$ cat config.mk
export PLATFORM = asap7
export DESIGN_NAME = board_loader
export DESIGN_NICKNAME = d
export VERILOG_FILES = /design/src/rtl/board_pkg.sv /design/src/rtl/line_cell_lut.sv /design/src/rtl/board_loader.sv
export SDC_FILE = /design/constraint.sdc
export NUM_CORES = 1
export LEC_CHECK = 0
export ABC_CLOCK_PERIOD_IN_PS = 569
export BUFFER_PORTS_ARGS = -buffer_cell BUFx3_ASAP7_75t_R
export CORE_MARGIN = 1.2
export CORE_UTILIZATION = 35
export CORNER = TC
export DETAILED_ROUTE_END_ITERATION = 6
export PLACE_DENSITY = 0.61
export RECOVER_POWER = 25
export SYNTH_ARGS = -nofsm -noshare
export SYNTH_HDL_FRONTEND = slang
export SYNTH_HIERARCHICAL = 1
export SYNTH_MINIMUM_KEEP_SIZE = 0
export SYNTH_SLANG_ARGS = --single-unit
export TNS_END_PERCENT = 5
$ cat constraint.sdc
# times in ps, capacitances in fF
create_clock -name clock -period 569 [get_ports clock]
set_input_delay 28.45 -clock clock [delete_from_list [all_inputs] [get_ports clock]]
set_output_delay 28.45 -clock clock [all_outputs]
set_load 1 [all_outputs]
$ cat src/rtl/board_pkg.sv
// Shared types and sizes for the magic-square board loader.
package board_pkg;
    localparam int NUM_CELLS = 9;
    localparam int NUM_LINES = 8;

    typedef logic [3:0] digit_t;
    typedef logic [4:0] sum_t;

    typedef enum logic [1:0] {LOAD, SUM, DONE} loader_state_t;
endpackage

$ cat src/rtl/line_cell_lut.sv
// Maps a line index (rows, cols, diag, anti-diag) to its three row-major cell indices.
module line_cell_lut (
    input  logic [2:0] line_idx,
    output logic [3:0] cell_a,
    output logic [3:0] cell_b,
    output logic [3:0] cell_c
);
    always_comb begin
        cell_a = 4'd0;
        cell_b = 4'd0;
        cell_c = 4'd0;
        case (line_idx)
            3'd0: begin cell_a = 4'd0; cell_b = 4'd1; cell_c = 4'd2; end
            3'd1: begin cell_a = 4'd3; cell_b = 4'd4; cell_c = 4'd5; end
            3'd2: begin cell_a = 4'd6; cell_b = 4'd7; cell_c = 4'd8; end
            3'd3: begin cell_a = 4'd0; cell_b = 4'd3; cell_c = 4'd6; end
            3'd4: begin cell_a = 4'd1; cell_b = 4'd4; cell_c = 4'd7; end
            3'd5: begin cell_a = 4'd2; cell_b = 4'd5; cell_c = 4'd8; end
            3'd6: begin cell_a = 4'd0; cell_b = 4'd4; cell_c = 4'd8; end
            3'd7: begin cell_a = 4'd2; cell_b = 4'd4; cell_c = 4'd6; end
        endcase
    end
endmodule

$ cat src/rtl/board_loader.sv
// Loads nine digits serially, then computes the eight line sums one per cycle.
// Optional undo of the last digit is enabled with `define BOARD_UNDO_EN.
module board_loader
    import board_pkg::*;
(
    input  logic       clock,
    input  logic       reset_L,
    input  logic       clear,
    input  logic [3:0] digit_in,
    input  logic       digit_valid,
    output logic       digit_ready,
    input  logic       undo,
    output logic [3:0] cell_count,
    output logic [3:0] num1,
    output logic [3:0] num2,
    output logic [3:0] num3,
    output logic [3:0] num4,
    output logic [3:0] num5,
    output logic [3:0] num6,
    output logic [3:0] num7,
    output logic [3:0] num8,
    output logic [3:0] num9,
    output logic [4:0] s1,
    output logic [4:0] s2,
    output logic [4:0] s3,
    output logic [4:0] s4,
    output logic [4:0] s5,
    output logic [4:0] s6,
    output logic [4:0] s7,
    output logic [4:0] s8,
    output logic       board_done
);
    loader_state_t state, state_nxt;
    logic [NUM_CELLS-1:0][3:0] cells;
    logic [NUM_LINES-1:0][4:0] sums;
    logic [3:0] count;
    logic [3:0] line_idx;
    logic [3:0] cell_a, cell_b, cell_c;
    sum_t line_sum;
    logic accept, do_undo, undo_gate;

`ifdef BOARD_UNDO_EN
    assign undo_gate = undo;
    assign do_undo   = (state == LOAD) && (count != 4'd0) && undo && !clear;
`else
    logic unused_undo;
    assign unused_undo = undo;
    assign undo_gate   = 1'b0;
    assign do_undo     = 1'b0;
`endif

    line_cell_lut u_lut (
        .line_idx (line_idx[2:0]),
        .cell_a   (cell_a),
        .cell_b   (cell_b),
        .cell_c   (cell_c)
    );

    assign line_sum = sum_t'(cells[cell_a]) + sum_t'(cells[cell_b]) + sum_t'(cells[cell_c]);

    always_ff @(posedge clock or negedge reset_L) begin
        if (!reset_L) state <= LOAD;
        else          state <= state_nxt;
    end

    always_comb begin
        state_nxt   = state;
        digit_ready = 1'b0;
        case (state)
            LOAD: begin
                digit_ready = (count < 4'd9) && !clear && !undo_gate;
                if (digit_valid && digit_ready && count == 4'd8) state_nxt = SUM;
            end
            // line_idx reaching 8 means the last sum landed on the previous edge
            SUM:     if (line_idx == 4'd8) state_nxt = DONE;
            DONE:    state_nxt = DONE;
            default: state_nxt = LOAD;
        endcase
        if (clear) state_nxt = LOAD;
    end

    assign accept = digit_valid && digit_ready;

    always_ff @(posedge clock or negedge reset_L) begin
        if (!reset_L) begin
            cells    <= '0;
            sums     <= '0;
            count    <= 4'd0;
            line_idx <= 4'd0;
        end else if (clear) begin
            cells    <= '0;
            sums     <= '0;
            count    <= 4'd0;
            line_idx <= 4'd0;
        end else if (accept) begin
            cells[count] <= digit_in;
            count        <= count + 4'd1;
            line_idx     <= 4'd0;
        end else if (do_undo) begin
            cells[count - 4'd1] <= 4'd0;
            count               <= count - 4'd1;
        end else if (state == SUM && line_idx < 4'd8) begin
            sums[line_idx[2:0]] <= line_sum;
            line_idx            <= line_idx + 4'd1;
        end
    end

    assign cell_count = count;
    assign board_done = (state == DONE);

    assign num1 = cells[0];
    assign num2 = cells[1];
    assign num3 = cells[2];
    assign num4 = cells[3];
    assign num5 = cells[4];
    assign num6 = cells[5];
    assign num7 = cells[6];
    assign num8 = cells[7];
    assign num9 = cells[8];

    assign s1 = sums[0];
    assign s2 = sums[1];
    assign s3 = sums[2];
    assign s4 = sums[3];
    assign s5 = sums[4];
    assign s6 = sums[5];
    assign s7 = sums[6];
    assign s8 = sums[7];
endmodule

==> results of run 1 <==
-- cell usage after synthesis (all sizes together) --
| master | n |
|---|---|
| NAND2 | 74 |
| AND3 | 11 |
| AOI211 | 8 |
| OA22 | 7 |
| OAI22 | 15 |
| OAI21 | 2 |
| OR2 | 4 |
| AND2 | 34 |
| OR5 | 3 |
| FA | 5 |
| OA21 | 7 |
| AO21 | 57 |
| AO221 | 6 |
| NOR2 | 20 |
| AND4 | 3 |
| OR3 | 4 |
| OA222 | 5 |
| TIELO | 1 |
| AND5 | 3 |
| XNOR2 | 9 |
| NOR3 | 1 |
| DFFASRHQN | 86 |
| AO22 | 1 |
| XOR2 | 3 |
| AOI21 | 1 |
| INV | 109 |
| OR4 | 10 |
| OA211 | 87 |
| AOI22 | 1 |
| TIEHI | 1 |
| BUF | 41 |
| OA31 | 1 |
| NAND3 | 1 |
-- power breakdown --
group / switching (mW) / internal (mW) / leakage [nW]
Combinational: 0.0242 / 0.0127 / 79.2
Clock: 0.0624 / 0.0400 / 1.84
Sequential: 0.00174 / 0.0985 / 12.1
Total: 0.0884 / 0.151 / 93.2
-- final cells by class --
| cell class | instances | area (um^2) | area share [%] |
|---|---|---|---|
| clock buffer | 10 | 1.123 | 1.131 |
| clock inverter | 5 | 0.4082 | 0.4112 |
| inverter | 109 | 4.972 | 5.007 |
| multi-input combinational | 383 | 41.73 | 42.03 |
| sequential | 86 | 32.60 | 32.83 |
| tap | 112 | 3.266 | 3.289 |
| tie | 88 | 3.849 | 3.877 |
| timing repair buffer | 128 | 11.34 | 11.42 |
-- critical path, delay by kind of cell (launching register included) --
kind,cells,cell delay (ps)
buf+inv,4,101
xor+xnor,2,86
simple gates,4,64
fa+ha+maj,2,80
flops,1,69
compound gates,3,110
-- per-layer routing --
layer / GRT usage (%) / wire length (um) / vias up
M7: 0 / 0 / -
M6: 0 / 0 / 0
M5: 2.113 / 63 / 0
M4: 1.870 / 171 / 73
M3: 14.96 / 972 / 408
M2: 18.78 / 818 / 3558
M1: - / - / 2383
-- worst max path at each step --
stage | start | endpoint | slack, ps | cells past startpoint
final | line_idx[0] | s8[3] | 34 | 15
after CTS | line_idx[0] | s8[4] | 9 | 14
after global routing | line_idx[0] | s4[0] | 17 | 12
after global placement | line_idx[0] | s3[2] | -50 | 13
after detailed placement | line_idx[0] | s3[2] | -52 | 13
after floorplan | line_idx[2] | s2[2] | 0.6 | 14
-- flip-flops by register name, summed over array words and instances, names as in the netlist, 5 cells and up --
signal  flops
s3          5
s7          5
s6          5
s5          5
s8          5
s2          5
s4          5
s1          5
-- metrics by stage --
step | util (%) | power (mW)
final | 42.97 | 0.2397
after global routing | 42.97 | 0.2492
after CTS | 42.85 | 0.2412
after detailed placement | 41.89 | 0.1388
after global placement | 41.89 | 0.1389
after floorplan | - | 0.1277
-- cells by family (layout without fill, tap and decap cells) --
logic type / after synthesis / after routing / share of synthesized area [%]
AO/OA/AOI/OAI: 198 / 198 / 27.91
AND/OR/NAND/NOR: 168 / 168 / 18.87
buffers and inverters: 150 / 252 / 10.04
flip-flops: 86 / 86 / 39.44
XOR/XNOR: 12 / 12 / 2.399
adder cells (fa/ha/maj): 5 / 5 / 1.235
other: 2 / 88 / 0.1058
-- timing repair --
action,CTS,global route
endpoints found under the setup margin,8,13
hold endpoints to repair,78,7
setup buffers,2,2
hold buffers,7,1
pin swaps,1,2
gates resized for setup,0,1
==> summary by stage, run 1 <==
Run status
The run finished with clean final reports.

Yosys
Yosys attributes the largest share of cell area to DFFASRHQNx1_ASAP7_75t_R 39%, OA211x2_ASAP7_75t_R 12%, NAND2x1_ASAP7_75t_R 7.6%. The top cell type by area accounts for between 30% and 40% of the synthesized area. The number of different library cells used by synthesis comes to 45. The cell type contributing the most total cell area after synthesis is DFFASRHQNx1_ASAP7_75t_R. The post-synthesis area per instance is 0.1331 um^2. After synthesis the netlist holds a flip-flop and latch count of 86. Synthesis handed over a netlist of slightly above 600 instances.

The cell area after synthesis is between 80 and 90 um^2. During synthesis, Yosys emitted a total of 33 warnings. The portion of the post-synthesis area used by sequential elements is 39.44%.

Setup path
The end of the worst register-to-register path is s8[3]. The critical path goes through INVx3 -> XOR2x2 -> AND2x4 -> BUFx6f -> NAND2x1 -> OA211x2 -> NOR2x1 -> OA222x2 -> FAx1 -> BUFx3 -> NAND2x1 -> FAx1 -> XNOR2x2 -> INVx1 -> OA211x2. The critical path class is register to register.

The critical path data arrival time is ~580 ps. Measured in cells, the most critical reg-to-reg path has a length of 15. The kind of launch point of the worst setup path is a register. The critical-path cell with the highest stage delay is DFFASRHQNx1_ASAP7_75t_R.

The launching point of the worst reg2reg path is line_idx[0]. STA classifies the critical path endpoint as a register. The peak fanout along the critical path is 21. The setup slack of the worst register-to-register path is approximately 34 ps. For the worst setup path, the data required time is 617 ps. The stage delay of the slowest cell on the critical path is ~69 ps.

Finish
At the end of the flow, the number of nets in the layout was between 800 and 900. The finished cells cover around 100 um^2. The synthesis-to-finish area growth is 20.13%. In the layout the commonest cells are 113 x BUFx3_ASAP7_75t_R, 101 x INVx1_ASAP7_75t_R, 87 x OA211x2_ASAP7_75t_R, 86 x DFFASRHQNx1_ASAP7_75t_R, 86 x TIEHIx1_ASAP7_75t_R. The share of layout cells above drive strength 1 is 38.44%. The most frequent standard cell in the layout excluding fill and tap cells is BUFx3_ASAP7_75t_R. The diode insertion count for antenna repair is 0. The final standard cell count with taps included and fillers excluded is 921. The filler cells instantiated in the layout total around 1200.

Route
The DRC violation count after routing is 0. Dividing the detail-routed wire length by the instance count gives 2.199 um. For this block, the via count after detailed routing is around 6400. The detailed router finished its first iteration with 184 violations.

In the routed layout, each cell is associated on average with a via count of 6.973. The total routed wirelength is between 2000 and 2500 um. In this run the remaining antenna-violating nets after routing total 0. The first detailed-routing pass took 4 iterations.

Worst hold path
The hold path depth is 3. In this run the worst hold path is classified as input pin to register. The hold path startpoint is clear. The endpoint with the worst hold slack is cell_count[0].

Place
After legalization and detailed placement, the total HPWL measured 1571 um. The last weighted congestion value of the routability-driven placer is approximately 0.56. Buffers placed on the I/O ports in this run total 89. Once placement completed, the tool counted placed cells totaling between 800 and 900.

The pre-CTS setup slack is -51.95 ps. Summing all placed instances gives a cell area of 96.80 um^2.

Floorplan
The number of primary I/O pins is 91. The initial utilization of the core area, before any placement, comes to a little over a third. The floorplan has 56 rows. In this run the vertical extent of the chip is ~18 um. The area inside the core boundary is 231.1 um^2.

From left edge to right edge, the die measures between 15 and 20 um. The floorplan step defined a die boundary enclosing 315.7 um^2.

CTS
In this run the clock root is driven by a BUFx4_ASAP7_75t_R. The clock latency on the worst-skew pair is between 60 and 70 ps. The clock passes through at most 2 buffers.

The total CTS buffers is 9. CTS built an H-tree with a depth of 3. Clock-pin slew was measured on the worst setup and hold paths at 26 ps. The number of sinks driven by the clock tree is 86. TritonCTS built the clock tree.

Timing
The measured slew at the worst slew-check pin is ~280 ps. The number of setup violations in the final report is 0. The max-slew headroom at the worst pin is between 10% and 20%. The final setup TNS is 0 ps. On the final layout, the worst clock skew is 3.917 ps. The worst path needs 534.7 ps of the cycle, external delays included. The minimum setup slack in the final design is roughly 34 ps. The number of max-slew violations in the final report is 0. The part of the cycle the worst path needs is between 90% and 100%. The maximum achievable frequency is between 1500 and 2000 MHz. Setup repair after global routing left no endpoint under its margin. The count of endpoints failing hold in the final timing report came to 0. Hold timing on the final database bottoms out at a slack of 5.073 ps.

Global route
Global routing used under 10% of the available tracks across all layers. The global-route wire length before repair is around 3100 um. The number of global-route vias before repair is roughly 5600. The pin count of the biggest net entering global routing is 57. Summed over all layers, the global routing overflow is 0.

Power and ir drop
For this design the ratio of total power to cell area is roughly 2400 mW/mm^2. The worst-case vdd ir drop is 952.7 uV. The leakage power total is 93.19 nW.

Run
The max-capacitance violation count is 0.
Note: power is estimated with default switching activity, not from simulation.
==> inputs of run 2 (changes only) <==
Settings changed: ABC_CLOCK_PERIOD_IN_PS 569 to 430.
Clock period 569 ps to 430 ps, I/O delays scaled along.
==> summary by stage, run 2 (synthesized netlist as in run 1, its figures left out) <==
Run status
The run finished, with violations left. The checks that failed: setup timing.

Route
The total vias in the final route is 6663 (+3.8%). The DRC violation count after routing is 0 (unchanged). The number of vias per cell after detailed routing came to 6.955 (-0.25%).

The DRC marker count from the first detailed-route iteration was 189 (+2.7%). The length of the first detailed-routing pass in iterations came to 4 (unchanged). The routed wirelength normalized by instance count is 2.219 um (+0.93%). The number of nets still failing antenna checks after routing is 0 (unchanged). The total routed wirelength is 2126 um (+5.0%).

The wire length on M3 came to 1015 um (+4.4%). The wire length on M4 is 181 um (+5.8%). The highest metal layer carrying signal wires in the routed design is M5.

The detailed-routing wirelength on M2 is 866 um (+5.9%).

Worst hold path
The hold path startpoint is digit_valid. The path class of the tightest hold or removal check is input pin to register. The hold path depth came to 4 (+1).

The endpoint with the worst hold slack is state[0].

Floorplan
The number of standard-cell rows in the floorplan is 56 (unchanged). The number of primary I/O pins came to 91 (unchanged). The initial standard-cell utilization of the core is 35.77% (unchanged). The chip width is 17.77 um (unchanged). The area inside the core boundary is 231.1 um^2 (unchanged). The overall die height is 17.77 um (unchanged). The die area was 315.7 um^2 (unchanged).

CTS
The number of buffers between clock root and the deepest sink is 2 (unchanged). The clock transition at the registers of the reported paths is 26 ps (about the same). The TritonCTS clock tree is built. The deepest level of the CTS H-tree is 3 (unchanged). The clock latency on the worst-skew pair is 66 ps (about the same). The total CTS buffers came to 9 (unchanged).

Clock tree synthesis selected as its root buffer the cell BUFx4_ASAP7_75t_R. The number of sinks driven by the clock tree is 86 (unchanged).

Global route
The remaining global-route overflow came to 0 (unchanged). The pin count of the biggest net entering global routing is 66 (+16%). The number of global-route vias before repair came to 5973 (+6.1%). The global-route wire length before repair is 3270 um (+4.6%). The overall track demand over capacity in global routing is 8.115% (+0.40 points).

Power and ir drop
The power per cell area was 3044 mW/mm^2 (+26%). The leakage power total is 102.6 nW (+10%). The worst-case vdd ir drop is 1128 uV (+18%).

Timing
The max-slew headroom at the worst pin came to 31.22% (+18 points). The clock period minus final worst setup slack is 522.7 ps (-12.04 ps). The count of endpoints failing hold in the final timing report is 0 (unchanged). The final clock skew is 4.666 ps (+0.7493 ps).

Setup repair after global routing could not meet its margin everywhere. The number of setup violations in the final report came to 40 (+40). The number of max-slew violations in the final report is 0 (unchanged). The maximum achievable frequency is 1913 MHz (+2.3%). The minimum setup slack in the final design was -92.67 ps (-127.0 ps). The part of the cycle the worst path needs is 121.6% (+28 points). The measured slew at the worst slew-check pin is 220.1 ps (-57.99 ps).

Setup path
The end of the worst register-to-register path is s8[4]. The critical path data arrival time is 571 ps (-12 ps). The element type at the critical path end is a register. The required time of the critical path is 478 ps (-139 ps).

The worst setup path is launched from a register. The critical path class is register to register. The startpoint identified for the worst register-to-register timing path is line_idx[1].

The peak fanout along the critical path is 5 (-76%). The setup slack of the worst register-to-register path is -93 ps (-127 ps). The depth of the worst register-to-register path is 16 (+1).

Run
The max-capacitance violation count was 0 (unchanged).

Place
The instance area at placement is 100.2 um^2 (+3.6%). The detailed-placement wirelength estimate is 1621 um (+3.2%). The total placed cells including tap cells is 928 (+3.8%).

The number of I/O port buffers is 89 (unchanged). The last weighted congestion value of the routability-driven placer was 0.5631 (+0.55%).

Finish
The diode insertion count for antenna repair is 0 (unchanged). The library cell used most frequently in the layout, excluding fill and tap cells, is BUFx3_ASAP7_75t_R. The share of layout cells above drive strength 1 is 41.84% (+3.4 points). The net count of the finished layout came to 856 (+4.5%). The library cells used most frequently in the layout, excluding fill and tap cells, are 140 x BUFx3_ASAP7_75t_R, 96 x INVx1_ASAP7_75t_R, 87 x OA211x2_ASAP7_75t_R, 86 x DFFASRHQNx1_ASAP7_75t_R, 86 x TIEHIx1_ASAP7_75t_R. The post-route standard cell area excluding fillers is 103.2 um^2 (+3.9%).

Compared with the post-synthesis result, the final layout area differs by 24.80%. The final standard cell count with taps included and fillers excluded is 958 (+4.0%).
==> run 2: timing repair <==
action	4_1_cts	5_1_grt
endpoints found under the setup margin	40	40
setup buffers	3	1
endpoints found under the hold margin	84	0
resized for setup	10	5
hold buffers	9	0
pin swaps	16	9
gates cloned	2	0
==> run 2: final cells by class <==
| class | count | area [um^2] |
|---|---|---|
| fillers | 1248 | 127.9 |
| multi-input cells | 383 | 41.96 |
| flip-flops and latches | 86 | 32.60 |
| repair buffers | 165 | 14.92 |
| inverters | 109 | 5.132 |
| tie cells | 88 | 3.849 |
| well taps | 112 | 3.266 |
| clock buffers | 10 | 0.9914 |
| clock inverters | 5 | 0.4374 |
==> run 2: per-stage QoR <==
step	utilization, %	setup TNS [ps]	power (mW)	setup slack [ps]	hold slack (ps)
after floorplan	-	-2709	0.1690	-123.2	0.3373
after global placement	43.38	-2778	0.1858	-105.9	49.05
after detailed placement	43.38	-2884	0.1857	-112.2	49.52
after CTS	44.60	-2547	0.3156	-92.77	5.773
after global routing	44.64	-2993	0.3257	-106.3	5.909
final	44.64	-2472	0.3140	-92.67	8.353
==> run 2: worst max-delay path, stage by stage, from the launching register on <==
cell and delay [ps]:
DFFASRHQNx1_ASAP7_75t_R 75, INVx4_ASAP7_75t_R 17, INVx3_ASAP7_75t_R 10, AND2x4_ASAP7_75t_R 20, XNOR2x1_ASAP7_75t_R 30, BUFx3_ASAP7_75t_R 28
BUFx6f_ASAP7_75t_R 18, AND2x4_ASAP7_75t_R 17, AO21x1_ASAP7_75t_R 24, AO221x1_ASAP7_75t_R 29, OA22x2_ASAP7_75t_R 29, FAx1_ASAP7_75t_R 55
BUFx3_ASAP7_75t_R 26, AO22x1_ASAP7_75t_R 25, OA22x2_ASAP7_75t_R 29, XOR2x2_ASAP7_75t_R 42, OA211x2_ASAP7_75t_R 30
==> run 2: power breakdown <==
group / internal (mW) / switching, mW
sequential: 0.130 / 0.00237
clock: 0.0459 / 0.0844
combinational: 0.0180 / 0.0329
total: 0.194 / 0.120
==> run 2: worst max path at each step <==
stage | from | endpoint | cells after the start | slack [ps]
finish | line_idx[1] | s8[4] | 16 | -93
global route | line_idx[1] | s7[4] | 16 | -106
CTS | line_idx[1] | s8[4] | 16 | -93
detailed placement | line_idx[2] | s8[4] | 14 | -112
global placement | line_idx[2] | s8[4] | 14 | -106
floorplan | line_idx[2] | s3[2] | 14 | -123
==> run 2: metal layers <==
metal  vias up  GRT usage [%]
M2        3737          20.16
M3         394          15.58
M6           0              0
M7           -              0
M4          76          1.846
M5           0          2.113
M1        2456              -
==> inputs of run 3 (changes only) <==
Settings changed: ABC_CLOCK_PERIOD_IN_PS 430 to not set, CORE_UTILIZATION 35 to 45, PLACE_DENSITY 0.61 to 0.73.
==> summary by stage, run 3 (synthesized netlist as in run 1, its figures left out) <==
Run status
The flow ran to the end, but the final reports show violations. The checks that failed: setup timing.

Finish
The final-layout fill cell count is 922 (-26%). From synthesis to final layout, the design area changed by 24.29%. In the layout the commonest cells are 127 x BUFx3_ASAP7_75t_R, 97 x INVx1_ASAP7_75t_R, 87 x OA211x2_ASAP7_75t_R, 86 x DFFASRHQNx1_ASAP7_75t_R, 86 x TIEHIx1_ASAP7_75t_R. The share of layout cells above drive strength 1 is 41.24% (-0.60 points). Leaving out fill and tap cells, the most frequent cell in the layout is BUFx3_ASAP7_75t_R. The net count of the finished layout is 849 (-0.82%). The diode insertion count for antenna repair is 0 (unchanged).

The post-route standard cell area excluding fillers was 102.7 um^2 (-0.41%).

Run
The max-capacitance violation count was 0 (unchanged).

Timing
Setup repair after global routing could not meet its margin everywhere. The minimum setup slack in the final design was -77.66 ps (+15.01 ps). The number of setup violations in the final report is 37 (-7.5%). The final worst hold slack is 7.958 ps (-0.3950 ps). The clock period minus final worst setup slack is 507.7 ps (-15.01 ps). The measured slew at the worst slew-check pin came to 236.8 ps (+16.74 ps).

The max-slew headroom at the worst pin is 25.99% (-5.2 points). The number of max-slew violations in the final report was 0 (unchanged). The final clock skew was 4.786 ps (+0.1200 ps). The count of endpoints failing hold in the final timing report is 0 (unchanged).

The part of the cycle the worst path needs is 118.1% (-3.5 points). The maximum achievable frequency is 1970 MHz (+3.0%).

Setup path
The required time of the critical path is 475 ps (-3 ps). The end of the worst register-to-register path is s4[4]. The critical path class is register to register. The element type at the critical path end is a register. The kind of launch point of the worst setup path is a register. The critical path data arrival time is 553 ps (-18 ps). The launching point of the worst reg2reg path is line_idx[1].

The setup slack of the worst register-to-register path is -78 ps (+15 ps). The peak fanout along the critical path is 6 (+1). The depth of the worst register-to-register path is 17 (+1).

Global route
The overall track demand over capacity in global routing was 10.06% (+2.0 points). The pin count of the biggest net entering global routing was 66 (unchanged). The global-route wire length before repair is 3189 um (-2.5%). The remaining global-route overflow is 0 (unchanged). The number of global-route vias before repair is 5959 (-0.23%).

Floorplan
The chip width is 15.95 um (-10%). The initial standard-cell utilization of the core came to 46.28% (+11 points). The die area came to 254.5 um^2 (-19%). The area inside the core boundary is 178.6 um^2 (-23%). The overall die height came to 15.95 um (-10%).

The number of primary I/O pins is 91 (unchanged). The number of standard-cell rows in the floorplan is 49 (-13%).

CTS
The clock latency on the worst-skew pair was 67 ps (about the same). The cell chosen for the clock root is BUFx4_ASAP7_75t_R. The total CTS buffers is 9 (unchanged). The clock transition at the registers of the reported paths is 26 ps (about the same). The TritonCTS clock tree is built. The number of sinks driven by the clock tree is 86 (unchanged). The number of buffers between clock root and the deepest sink is 2 (unchanged). The deepest level of the CTS H-tree was 3 (unchanged).

Place
The instance area at placement is 99.10 um^2 (-1.1%). The number of I/O port buffers is 89 (unchanged). The last weighted congestion value of the routability-driven placer was 0.6044 (+7.3%). The detailed-placement wirelength estimate is 1607 um (-0.91%).

Worst hold path
The hold path depth is 4 (unchanged). The worst hold path terminates at state[0]. The path class of the tightest hold or removal check is input pin to register. The hold path startpoint is digit_valid.

Route
The detailed-routing wirelength on M2 was 757 um (-13%). The DRC marker count from the first detailed-route iteration came to 258 (+37%). The length of the first detailed-routing pass in iterations is 4 (unchanged).

The total vias in the final route was 6837 (+2.6%). The routed wirelength normalized by instance count is 2.265 um (+2.0%). The DRC violation count after routing is 0 (unchanged). The total routed wirelength is 2122 um (-0.19%). The wire length on M3 is 1046 um (+3.1%). The number of vias per cell after detailed routing came to 7.297 (+4.9%).

The wire length on M4 was 242 um (+34%). The number of nets still failing antenna checks after routing is 0 (unchanged).

Power and ir drop
The power per cell area is 3209 mW/mm^2 (+5.4%). The worst-case vdd ir drop is 1719 uV (+52%). The leakage power total came to 102.8 nW (+0.20%).

The post-route total power is 329.6 uW (+5.0%).
run 3: per-stage QoR:
step / instances / util (%) / setup slack, ps / TNS (ps)
after detailed placement: 903 / 55.49 / -95.78 / -2569
after global routing: 937 / 57.52 / -90.00 / -2554
after CTS: 932 / 57.19 / -73.47 / -1916
after floorplan: 707 / - / -123.2 / -2709
after global placement: 903 / 55.49 / -92.19 / -2440
final: 937 / 57.52 / -77.66 / -2119
run 3: worst max path at each step:
stage          cells after the start        start    end
2_1_floorplan                     14  line_idx[2]  s3[2]
3_5_place_dp                      14  line_idx[0]  s3[4]
4_1_cts                           17  line_idx[1]  s4[4]
3_3_place_gp                      14  line_idx[1]  s2[4]
5_1_grt                           17  line_idx[1]  s2[4]
6_report                          17  line_idx[1]  s4[4]
run 3: what timing repair did:
| action | 4_1_cts | 5_1_grt |
|---|---|---|
| setup endpoints to repair | 40 | 40 |
| gates cloned | 2 | 1 |
| endpoints found under the hold margin | 96 | 0 |
| resized for setup | 12 | 6 |
| setup buffers | 3 | 4 |
| hold buffers | 9 | 0 |
| pin swaps | 12 | 12 |
run 3: power breakdown:
group / switching [mW] / leakage [nW] / internal (mW)
clock network: 0.0850 / 2.05 / 0.0601
registers: 0.00243 / 12.1 / 0.130
logic: 0.0333 / 88.6 / 0.0184
total: 0.121 / 103 / 0.209
run 3: cell type report:
class | count | area [um^2] | area share (%)
repair buffers | 158 | 14.80 | 14.41
clock buffers | 11 | 1.298 | 1.263
tie cells | 88 | 3.849 | 3.747
clock inverters | 4 | 0.3645 | 0.3548
well taps | 98 | 2.858 | 2.782
inverters | 109 | 5.118 | 4.982
flip-flops and latches | 86 | 32.60 | 31.73
multi-input cells | 383 | 41.84 | 40.73
run 3: layer usage:
metal,GRT usage (%),share of wire [%]
M2,23.67,36
M3,20.28,49
M4,2.467,11
M5,2.634,3.5
M6,0,0
M7,0,0
run 3: critical path, stage by stage (launching register included):
cell and delay [ps]:
DFFASRHQNx1_ASAP7_75t_R 75, INVx4_ASAP7_75t_R 14, INVx3_ASAP7_75t_R 8, AND2x4_ASAP7_75t_R 18, XNOR2x1_ASAP7_75t_R 29, BUFx6f_ASAP7_75t_R 28, BUFx3_ASAP7_75t_R 20, NAND2x1_ASAP7_75t_R 9
OA21x2_ASAP7_75t_R 24, AOI211x1_ASAP7_75t_R 19, OA22x2_ASAP7_75t_R 35, FAx1_ASAP7_75t_R 50, BUFx3_ASAP7_75t_R 27, OA211x2_ASAP7_75t_R 31, OA22x2_ASAP7_75t_R 29, BUFx3_ASAP7_75t_R 19
XNOR2x2_ASAP7_75t_R 32, OAI22x1_ASAP7_75t_R 16
